==> src/rtl/mem_access_unit.sv <==
`default_nettype none
// ============================================================================
// mem_access_unit
// Performs a 64-bit load/store as eight little-endian byte beats on a
// byte-wide memory port and returns the data (or a range error) as a pulse.
// Revision: 1.0
// ============================================================================
module mem_access_unit #(
   parameter int MEM_BYTES  = 32,
   parameter int WORD_BYTES = 8
) (
   input  logic        clock,
   input  logic        resetn,
   input  logic        req_valid,
   output logic        req_ready,
   input  logic        req_write,
   input  logic [63:0] req_addr,
   input  logic [63:0] req_wdata,
   output logic        resp_valid,
   output logic [63:0] resp_rdata,
   output logic        resp_error,
   output logic [63:0] mem_addr,
   output logic [7:0]  mem_wdata,
   output logic        mem_we,
   output logic        mem_re,
   input  logic [7:0]  mem_rdata
);

   typedef enum logic [1:0] {
      IDLE = 2'd0,
      XFER = 2'd1,
      RESP = 2'd2,
      ERR  = 2'd3
   } state_t;

   localparam logic [63:0] LAST_BASE = 64'(MEM_BYTES - WORD_BYTES);

   state_t      state;
   state_t      state_nx;
   logic [2:0]  cnt;
   logic        wr_q;
   logic        err_q;
   logic [63:0] addr_q;
   logic [63:0] wdata_q;
   logic        addr_bad;
   logic [5:0]  lane;

   // Unsigned compare also rejects bases whose last byte would wrap past 2^64
   assign addr_bad   = (req_addr > LAST_BASE);
   assign lane       = {cnt, 3'b000};
   assign resp_error = err_q;

   always_ff @(posedge clock) begin
      if (!resetn) begin
         state <= IDLE;
      end else begin
         state <= state_nx;
      end
   end

   always_comb begin
      state_nx   = state;
      req_ready  = 1'b0;
      resp_valid = 1'b0;
      mem_addr   = 64'd0;
      mem_wdata  = 8'd0;
      mem_we     = 1'b0;
      mem_re     = 1'b0;
      case (state)
         IDLE: begin
            req_ready = 1'b1;
            if (req_valid) begin
               state_nx = addr_bad ? ERR : XFER;
            end
         end
         XFER: begin
            mem_addr  = addr_q + {61'd0, cnt};
            mem_we    = wr_q;
            mem_re    = !wr_q;
            mem_wdata = wr_q ? wdata_q[lane +: 8] : 8'd0;
            if (cnt == 3'd7) begin
               state_nx = RESP;
            end
         end
         RESP: begin
            resp_valid = 1'b1;
            state_nx   = IDLE;
         end
         ERR: begin
            resp_valid = 1'b1;
            state_nx   = IDLE;
         end
         default: begin
            state_nx = IDLE;
         end
      endcase
   end

   always_ff @(posedge clock) begin
      if (!resetn) begin
         cnt        <= 3'd0;
         wr_q       <= 1'b0;
         err_q      <= 1'b0;
         addr_q     <= 64'd0;
         wdata_q    <= 64'd0;
         resp_rdata <= 64'd0;
      end else begin
         case (state)
            IDLE: begin
               if (req_valid) begin
                  wr_q       <= req_write;
                  addr_q     <= req_addr;
                  wdata_q    <= req_wdata;
                  err_q      <= addr_bad;
                  resp_rdata <= 64'd0;
                  cnt        <= 3'd0;
               end
            end
            XFER: begin
               if (!wr_q) begin
                  resp_rdata[lane +: 8] <= mem_rdata;
               end
               cnt <= cnt + 3'd1;
            end
            default: begin
            end
         endcase
      end
   end

endmodule
`default_nettype wire

==> config.mk <==
export PLATFORM = ihp-sg13g2
export DESIGN_NAME = mem_access_unit
export DESIGN_NICKNAME = d
export VERILOG_FILES = /design/src/rtl/mem_access_unit.sv
export SDC_FILE = /design/constraint.sdc
export NUM_CORES = 1
export LEC_CHECK = 0
export BUFFER_PORTS_ARGS = -buffer_cell sg13g2_buf_2
export CAP_MARGIN = 20
export CORE_AREA = 18 18 229 232
export CTS_CLUSTER_SIZE = 4
export DETAILED_ROUTE_END_ITERATION = 10
export DIE_AREA = 0 0 247 250
export PLACE_DENSITY = 0.81
export RECOVER_POWER = 50
export SETUP_SLACK_MARGIN = 0.02
export SYNTH_ARGS = -nofsm -noshare
export SYNTH_HDL_FRONTEND = slang
export SYNTH_SLANG_ARGS = --single-unit
export TNS_END_PERCENT = 30
==> constraint.sdc <==
create_clock -name clock -period 1.46 [get_ports clock]
set_input_delay 0.219 -clock clock [delete_from_list [all_inputs] [get_ports clock]]
set_output_delay 0.219 -clock clock [all_outputs]
set_load 0.005 [all_outputs]
==> results of run 1 <==
metrics by stage:
stage / hold WS (ns) / setup TNS, ns / area, um^2 / utilization [%]
CTS: 0.000500 / -25.57 / 27400 / 61.4
global route: 0.000345 / -48.06 / 27700 / 62.1
detailed placement: 0.296 / -4.79 / 25200 / 56.6
finish: 0.0288 / -29.38 / 27700 / 62.1
floorplan: 0.283 / 0 / 21700 / -
global placement: 0.293 / -1.86 / 25200 / 56.6
timing repair:
action	4_1_cts	5_1_grt
setup buffers	13	11
resized for setup	61	71
pin swaps	36	67
hold buffers	6	2
setup endpoints to repair	110	105
hold endpoints to repair	6	2
cell type report:
cell class,count,area [um^2]
clock inverter,7,38.1
timing repair buffer,541,5320
sequential,199,9770
inverter,31,178
fill,2246,16900
clock buffer,49,1500
tie,199,1440
multi-input combinational,865,9460
flip-flops by register name, summed over array words and instances, names as in the netlist:
signal / count
resp_rdata: 64
addr_q: 64
cnt: 3
state: 2
resp_error: 1
wr_q: 1
wdata_q: 64
logic make-up (layout without fill, tap and decap cells):
group                     Yosys count  count (layout)  synth area share (%)
xor gates and xnor gates           22              22                  1.57
other                               1             199                0.0358
AOI/OAI and AO/OA                 239             239                  11.6
and+or+nand+nor                   516             516                  22.9
buffers and inverters             153             628                  6.37
muxes                              88              88                  9.46
DFF                               199             199                  48.1
report_power, final:
group | internal [mW] | switching [mW] | total (mW)
sequential | 7.71 | 0.101 | 7.81
combinational | 0.670 | 0.748 | 1.42
clock | 3.27 | 1.68 | 4.94
total | 11.6 | 2.53 | 14.2
metal layers:
metal | share of wire [%] | GRT usage [%]
Metal2 | 52 | 29.2
Metal3 | 40 | 15.6
Metal4 | 8.0 | 1.02
Metal5 | 0.011 | 0
Yosys cell counts, types with 19 or more instances:
library cell	count
and2_1	82
a21oi_1	107
nor4_1	26
nand4_1	43
mux2_1	71
a22oi_1	68
buf_2	22
nor2_1	155
o21ai_1	52
dfrbpq_1	199
inv_1	30
nand2b_1	43
nand2_1	75
or3_1	19
buf_1	83
critical path, delay by kind of cell (launching register included):
kind	cells	cell delay, ns
simple gates	4	0.71
buf+inv	4	0.42
flops	1	0.18
compound gates	1	0.08
worst paths after layout:
path,from,endpoint,slack [ns],cells after the start
max reg2reg,cnt[0],resp_rdata[15],-0.10,7
min,req_wdata[54],wdata_q[54],0.03,3
min reg2reg,wdata_q[34],wdata_q[34],0.31,2
max,addr_q[11],mem_addr[45],-0.54,9
cells in the final DEF, fill, tap and decap left out, types with 4 or more instances in the layout:
cell,synthesis,final
a21oi_2,8,25
nor4_1,26,20
a21oi_1,107,90
dfrbpq_1,199,189
nand2b_1,43,41
nor3_2,3,6
nor3_1,12,9
mux4_1,16,16
and4_1,6,6
xor2_1,4,4
nand2_1,75,72
and3_1,4,4
dlygate4sd3_1,0,8
buf_1,83,240
nand4_1,43,43
nor2_2,0,5
tiehi,1,199
nor2b_1,5,4
or3_1,19,19
inv_1,30,35
nor2_1,155,150
mux2_1,71,71
xnor2_1,18,18
a22oi_1,68,68
buf_16,0,24
nand3b_1,11,11
and2_1,82,82
o21ai_1,52,52
buf_4,8,6
nand2_2,1,4
nand3_1,18,18
dfrbpq_2,0,10
buf_2,22,247
nor4_2,5,11
or2_1,5,4
buf_8,8,65
==> reports/metrics.yaml, run 1 <==
clock_tree:
  cts_tree: "done"
  root_buffer: "buf_8"
  cts_inserted_buffers: 49
  numClockSinks: 199
  path_clk_slew_ns: 0.03
  ctsHtreeMaxLevel: 5
  clk_latency_ns: 0.37
  clk_path_buf_depth: 3
final_layout:
  drive_gt1_share_pct: 21.8
  num-nets-final: 2026
  syn2layout_area_growth_pct: 36.6
  antenna_cells: 0
  fin_cells: 1891
yosys:
  ys_seq_area_share_pct: 48.1
  yosysTopAreaCell: "dfrbpq_1"
  synth_cell_type_count: 40
  ys_ff_latch: 199
  synthCells: 1218
  synthTopCellsByArea: "dfrbpq_1, mux2_1, nor2_1, a21oi_1, and2_1"
  syn_avg_cell_area_um2: 16.7
  synth_top_cell_area_share_pct: 48.1
  synth_area_mm2: 0.0203
  synth_top_flop_cell: "dfrbpq_1"
  ys_warn_count: 1
global_route:
  overflow: 0
  grt_pass1_wl_um: 78200
  grt_usage_pct: 11.0
  grt_pass1_vias: 10900
  grt_max_degree: 17
  antenna_found_initial: 0
sta:
  worst_slew_pin_slew_ns: 0.313
  fmax_mhz: 500
  finalMaxSlewViolations: 0
  period_minus_slack_ns: 2.00
  final.setup.worst_slack_ns: -0.542
  setup_violations: 110
  slew_headroom_pct: 87.5
  clock_skew_ns: 0.00635
  finalCritPeriodShare_pct: 137
  drv_fanout: 1
  grt_setup_unrepaired: "yes"
  hold_violations: 0
detailed_routing:
  vias: 11200
  wl_metal2_um: 28000
  vias_per_cell: 5.91
  ant_nets: 0
  drc: 0
  finalWirelength_um: 53800
  post_drt_wl_per_cell_um: 28.4
  wl_metal3_um: 21500
  drt-initial-drc-count: 852
  first_pass_iters: 5
  wl_metal4_um: 4310
setup_path:
  crit_chain: "and4_1 > nand4_1 > nand3b_1 > buf_8 > buf_8 > buf_16 > or3_1 > a21oi_1 > buf_2"
  worstPathMaxFanout: 8
  path_common_cell: "buf_8"
  cp.required_ns: 1.24
  cp-start-kind: "flip-flop"
  max_stage_delay_ns: 0.23
  endpoint_kind: "output pin"
  crit_arrival_ns: 1.78
  slowest_stage: "nand3b_1"
  path_class: "flip-flop to output pin"
placed_design:
  gp_congestion: 0.587
  dp_cells: 1804
  port_buffers: 280
  post-dp-hpwl_um: 42200
  dp_slack_ns: -0.173
power:
  vdd_drop_max_uv: 8620
  p_total_mw: 14.2
  p_per_area_mw_per_mm2: 511
  power_leakage_nw: 1240
die:
  taps: 0
  core_area_mm2: 0.0446
  die-height_um: 250
  ios: 281
  row_count: 56
  die-area_mm2: 0.0618
  fp.dieW_um: 247
  start_util_pct: 45.5
outcome:
  status: "finished, violations left"
  violations: "max-fanout violations, negative setup slack"
flow_run:
  maxCapViolCount: 0
min_path:
  hp-class: "primary input to flip-flop"
No activity file was read; power rests on OpenSTA's default activity.
==> inputs of run 2 (changes only) <==
--- a/config.mk
+++ b/config.mk
@@ -7,10 +7,10 @@
 export LEC_CHECK = 0
 export BUFFER_PORTS_ARGS = -buffer_cell sg13g2_buf_2
 export CAP_MARGIN = 20
-export CORE_AREA = 18 18 229 232
+export CORE_AREA = 30 30 241 244
 export CTS_CLUSTER_SIZE = 4
 export DETAILED_ROUTE_END_ITERATION = 10
-export DIE_AREA = 0 0 247 250
+export DIE_AREA = 0 0 271 274
 export PLACE_DENSITY = 0.81
 export RECOVER_POWER = 50
 export SETUP_SLACK_MARGIN = 0.02
==> reports/metrics.yaml, run 2 (synthesized netlist as in run 1, its figures left out) <==
outcome:
  status: "finished, violations left"
  violations: "max-fanout violations, negative setup slack"
clock_tree:
  clk_latency_ns: 0.37
  ctsHtreeMaxLevel: 5
  cts_inserted_buffers: 49
  numClockSinks: 199
  cts_tree: "done"
  path_clk_slew_ns: 0.03
  clk_path_buf_depth: 3
  root_buffer: "buf_8"
setup_path:
  worstPathMaxFanout: 7
  path_class: "flip-flop to output pin"
  rr_worst_depth: 8
  startpoint: "addr_q[10]"
  critPathCapture: "mem_addr[31]"
  rr_startpoint: "state[0]"
  r2r-end: "addr_q[11]"
  endpoint_kind: "output pin"
  cp.required_ns: 1.24
  r2r_setup_slack_ns: -0.07
  crit_arrival_ns: 1.75
  cp-start-kind: "flip-flop"
global_route:
  antenna_found_initial: 0
  grt_pass1_wl_um: 83000
  grt_pass1_vias: 11000
  overflow: 0
  grt_max_degree: 17
  grt_usage_pct: 9.79
flow_run:
  maxCapViolCount: 0
detailed_routing:
  ant_nets: 0
  wl_metal2_um: 30000
  first_pass_iters: 4
  wl_metal3_um: 23400
  post_drt_wl_per_cell_um: 30.2
  drc: 0
  drt-initial-drc-count: 640
  vias_per_cell: 5.83
  finalWirelength_um: 57100
  wl_metal4_um: 3640
  vias: 11000
sta:
  finalCritPeriodShare_pct: 135
  clock_skew_ns: 0.00757
  holdWs_ns: 0.0236
  grt_setup_unrepaired: "yes"
  drv_fanout: 1
  slew_headroom_pct: 84.9
  fmax_mhz: 507
  finalMaxSlewViolations: 0
  hold_violations: 0
  period_minus_slack_ns: 1.97
  final.setup.worst_slack_ns: -0.512
  fin_tns_setup_ns: -25.24
  worst_slew_pin_slew_ns: 0.378
  setup_violations: 109
final_layout:
  post-route-util_pct: 61.6
  num-nets-final: 2025
  mostFrequentLayoutCell: "buf_2"
  n_fill_cell: 2347
  drive_gt1_share_pct: 20.9
  final_cell_mix: "buf_2, buf_1, tiehi"
  reg_top3: "addr_q x64, resp_rdata x64, wdata_q x64"
  antenna_cells: 0
  syn2layout_area_growth_pct: 35.5
die:
  core_area_mm2: 0.0446
  fp.dieW_um: 271
  ios: 281
  die-area_mm2: 0.0743
  start_util_pct: 45.5
  row_count: 56
  die-height_um: 274
  taps: 0
power:
  switching_share_pct: 17.9
  vdd_drop_max_uv: 20400
  p_per_area_mw_per_mm2: 516
  clkPwrFrac_pct: 35.0
  power_frac_seq_pct: 55.0
  p_switching_mw: 2.54
  power_leakage_nw: 1230
  combPwrFrac_pct: 10.1
  p_int_mw: 11.6
placed_design:
  dp_slack_ns: -0.0928
  gp_congestion: 0.573
  post-dp-hpwl_um: 45800
  port_buffers: 280
min_path:
  hp-class: "primary input to flip-flop"
==> run 2: repair_timing <==
action | 4_1_cts | 5_1_grt
setup endpoints to repair | 137 | 85
gates resized for setup | 70 | 31
hold endpoints to repair | 10 | 2
setup buffers | 18 | 3
pin swaps | 49 | 49
hold buffers | 10 | 2
==> run 2: power by group through the flow <==
| stage | combinational (mW) | clock [mW] | sequential [mW] |
|---|---|---|---|
| final | 1.43 | 4.96 | 7.80 |
| after global placement | 1.34 | 0 | 7.85 |
| after global routing | 1.56 | 5.22 | 7.82 |
| after floorplan | 0.867 | 0 | 7.84 |
| after detailed placement | 1.37 | 0 | 7.86 |
| after CTS | 1.44 | 5.00 | 7.80 |
==> run 2: how the worst min path moves through the flow <==
stage                  startpoint          end  slack [ns]  cells after the start
floorplan             wdata_q[40]  wdata_q[40]        0.28                      2
global placement      wdata_q[63]  wdata_q[63]        0.29                      2
detailed placement    wdata_q[35]  wdata_q[35]        0.30                      2
CTS                 req_wdata[44]  wdata_q[44]      0.0002                      3
global route        req_wdata[32]  wdata_q[32]      0.0005                      3
finish               req_addr[63]   addr_q[63]        0.02                      3
==> run 2: worst max-delay path, cell delays in order, from the launching register on <==
cell      delay, ns
dfrbpq_1       0.18
and4_1         0.19
nand4_1        0.14
buf_4          0.12
buf_2          0.08
or4_1          0.18
buf_8          0.10
buf_16         0.08
o21ai_1        0.11
a21oi_1        0.10
buf_2          0.10
==> run 2: layout make-up <==
class | count | area [um^2] | area share, %
Clock buffer | 49 | 1500 | 5.47
Clock inverter | 7 | 38.1 | 0.139
Inverter | 31 | 174 | 0.634
Multi-Input combinational cell | 865 | 9400 | 34.2
Sequential cell | 199 | 9760 | 35.5
Tie cell | 199 | 1440 | 5.26
Timing Repair Buffer | 540 | 5150 | 18.8
==> run 2: through the flow <==
stage | cells | power (mW) | instance area, um^2
final | 1890 | 14.2 | 27500
after global routing | 1890 | 14.6 | 27500
after CTS | 1885 | 14.2 | 27500
after detailed placement | 1801 | 9.24 | 25200
after global placement | 1800 | 9.20 | 25200
after floorplan | 1416 | 8.71 | 21700
==> run 2: per-layer routing <==
| metal | up-vias | part of all wire (%) | global-route usage, % |
|---|---|---|---|
| Metal2 | 5065 | 53 | 24.8 |
| Metal5 | - | 0 | 0 |
| Metal4 | 0 | 6.4 | 1.02 |
| Metal1 | 5558 | - | - |
| Metal3 | 404 | 41 | 14.4 |
==> inputs of run 3 (changes only) <==
--- a/config.mk
+++ b/config.mk
@@ -5,7 +5,7 @@
 export SDC_FILE = /design/constraint.sdc
 export NUM_CORES = 1
 export LEC_CHECK = 0
-export BUFFER_PORTS_ARGS = -buffer_cell sg13g2_buf_2
+export BUFFER_PORTS_ARGS = -buffer_cell sg13g2_buf_4
 export CAP_MARGIN = 20
 export CORE_AREA = 30 30 241 244
 export CTS_CLUSTER_SIZE = 4
@@ -14,6 +14,7 @@
 export PLACE_DENSITY = 0.81
 export RECOVER_POWER = 50
 export SETUP_SLACK_MARGIN = 0.02
+export SLEW_MARGIN = 20
 export SYNTH_ARGS = -nofsm -noshare
 export SYNTH_HDL_FRONTEND = slang
 export SYNTH_SLANG_ARGS = --single-unit
==> reports/metrics.yaml, run 3 (synthesized netlist as in run 1, its figures left out) <==
outcome:
  status: "finished, violations left"
  violations: "max-fanout violations, negative setup slack"
setup_path:
  cpLargestDelayFamily: "simple AND/OR/NAND/NOR gates"
  endpoint_kind: "output pin"
  crit_arrival_ns: 1.76
  cp.required_ns: 1.24
  path_buf_inv: 3
  worstPathMaxFanout: 7
  max_stage_delay_ns: 0.24
  slowest_stage: "nor4_2"
  cp-start-kind: "flip-flop"
  path_class: "flip-flop to output pin"
  crit_chain: "nand4_1 > nor4_2 > buf_8 > buf_8 > nand4_1 > or3_1 > a21oi_2 > buf_4"
power:
  vdd_drop_max_uv: 8970
  power_frac_seq_pct: 54.4
  p_switching_mw: 2.55
  clkPwrFrac_pct: 34.6
  power_leakage_nw: 1170
  switching_share_pct: 17.8
  combPwrFrac_pct: 11.0
  p_int_mw: 11.8
  p_per_area_mw_per_mm2: 487
min_path:
  hp-class: "primary input to flip-flop"
sta:
  fmax_mhz: 505
  grt_setup_unrepaired: "yes"
  clock_skew_ns: 0.00655
  period_minus_slack_ns: 1.98
  hold_violations: 0
  drv_fanout: 1
  finalMaxSlewViolations: 0
  slew_headroom_pct: 85.9
  finalCritPeriodShare_pct: 136
  setup_violations: 122
  final.setup.worst_slack_ns: -0.520
  worst_slew_pin_slew_ns: 0.353
final_layout:
  n_fill_cell: 2142
  final_cell_mix: "buf_4, tiehi, buf_1"
  num-nets-final: 2051
  drive_gt1_share_pct: 22.4
  antenna_cells: 0
  mostFrequentLayoutCell: "buf_4"
  syn2layout_area_growth_pct: 45.0
  fin_cells: 1916
  reg_top3: "addr_q x64, resp_rdata x64, wdata_q x64"
clock_tree:
  clk_latency_ns: 0.37
  clk_path_buf_depth: 3
  cts_tree: "done"
  cts_inserted_buffers: 49
  ctsHtreeMaxLevel: 5
  root_buffer: "buf_8"
  numClockSinks: 199
  path_clk_slew_ns: 0.03
global_route:
  antenna_found_initial: 0
  grt_usage_pct: 9.85
  grt_pass1_wl_um: 83600
  overflow: 0
  grt_pass1_vias: 11100
  grt_max_degree: 17
placed_design:
  port_buffers: 280
  post-dp-hpwl_um: 46700
  gp_congestion: 0.560
  dp_cells: 1817
  dp_slack_ns: -0.130
detailed_routing:
  vias: 11100
  finalWirelength_um: 57800
  wl_metal3_um: 23700
  routed.top_layer: "Metal5"
  wl_metal4_um: 2600
  ant_nets: 0
  vias_per_cell: 5.82
  first_pass_iters: 4
  drc: 0
  post_drt_wl_per_cell_um: 30.1
  drt-initial-drc-count: 701
  wl_metal2_um: 31500
die:
  die-height_um: 274
  row_count: 56
  core_area_mm2: 0.0446
  fp.dieW_um: 271
  start_util_pct: 45.5
  taps: 0
  ios: 281
  die-area_mm2: 0.0743
flow_run:
  maxCapViolCount: 0
-- run 3: cell count changes in the layout (fill, tap and decap cells not counted), sizes merged --
cell / change
dlygate4sd3: +5
dlygate4sd2: +44
buf: -23
-- run 3: layout make-up --
cell class | count | area, um^2 | share of cell area [%]
flip-flops and latches | 199 | 9760 | 33.2
inverters | 31 | 174 | 0.592
tie cells | 199 | 1440 | 4.91
clock buffers | 49 | 1500 | 5.11
multi-input cells | 865 | 9470 | 32.2
clock inverters | 7 | 38.1 | 0.130
repair buffers | 566 | 7020 | 23.9
-- run 3: metal layers --
layer | vias up | global-route usage (%)
Metal4 | 2 | 0.474
Metal5 | - | 0
Metal1 | 5605 | -
Metal3 | 365 | 14.5
Metal2 | 5175 | 25.5
-- run 3: worst paths after layout --
path	start	to	slack (ns)	cells after the start
worst min-delay path	req_wdata[49]	wdata_q[49]	0.03	3
worst min register to register	wdata_q[58]	wdata_q[58]	0.30	2
worst max-delay path	addr_q[33]	mem_addr[60]	-0.52	8
worst max register to register	state[0]	addr_q[57]	-0.13	9
-- run 3: stage by stage --
step                setup TNS [ns]  hold WS, ns  area, um^2  power [mW]  util (%)
floorplan                        0        0.283       21700        8.71         -
global placement             -1.54        0.290       27000        9.32      60.4
detailed placement           -3.10        0.300       27000        9.36      60.4
CTS                         -25.78     0.000896       29200        14.4      65.6
global route                -46.63     0.000763       29400        14.7      65.9
finish                      -27.69       0.0261       29400        14.3      65.9
-- run 3: tightest hold or removal path: cells and delay by family --
| kind | cells | cell delay, ns |
|---|---|---|
| buffers and inverters | 1 | 0.06 |
| AO/OA/AOI/OAI | 1 | 0.05 |
| AND/OR/NAND/NOR | 1 | 0.04 |
-- run 3: timing repair --
action                                  CTS  global route
resized for setup                        72            59
pin swaps                                59            27
setup buffers                            12            16
endpoints found under the setup margin   84            82
hold buffers                             15             2
endpoints found under the hold margin    15             2
-- run 3: power by group through the flow --
stage	clock network, mW	logic (mW)	registers (mW)
3_3_place_gp	0	1.47	7.85
3_5_place_dp	0	1.50	7.86
5_1_grt	5.23	1.70	7.82
2_1_floorplan	0	0.867	7.84
4_1_cts	5.01	1.57	7.80
6_report	4.96	1.57	7.80
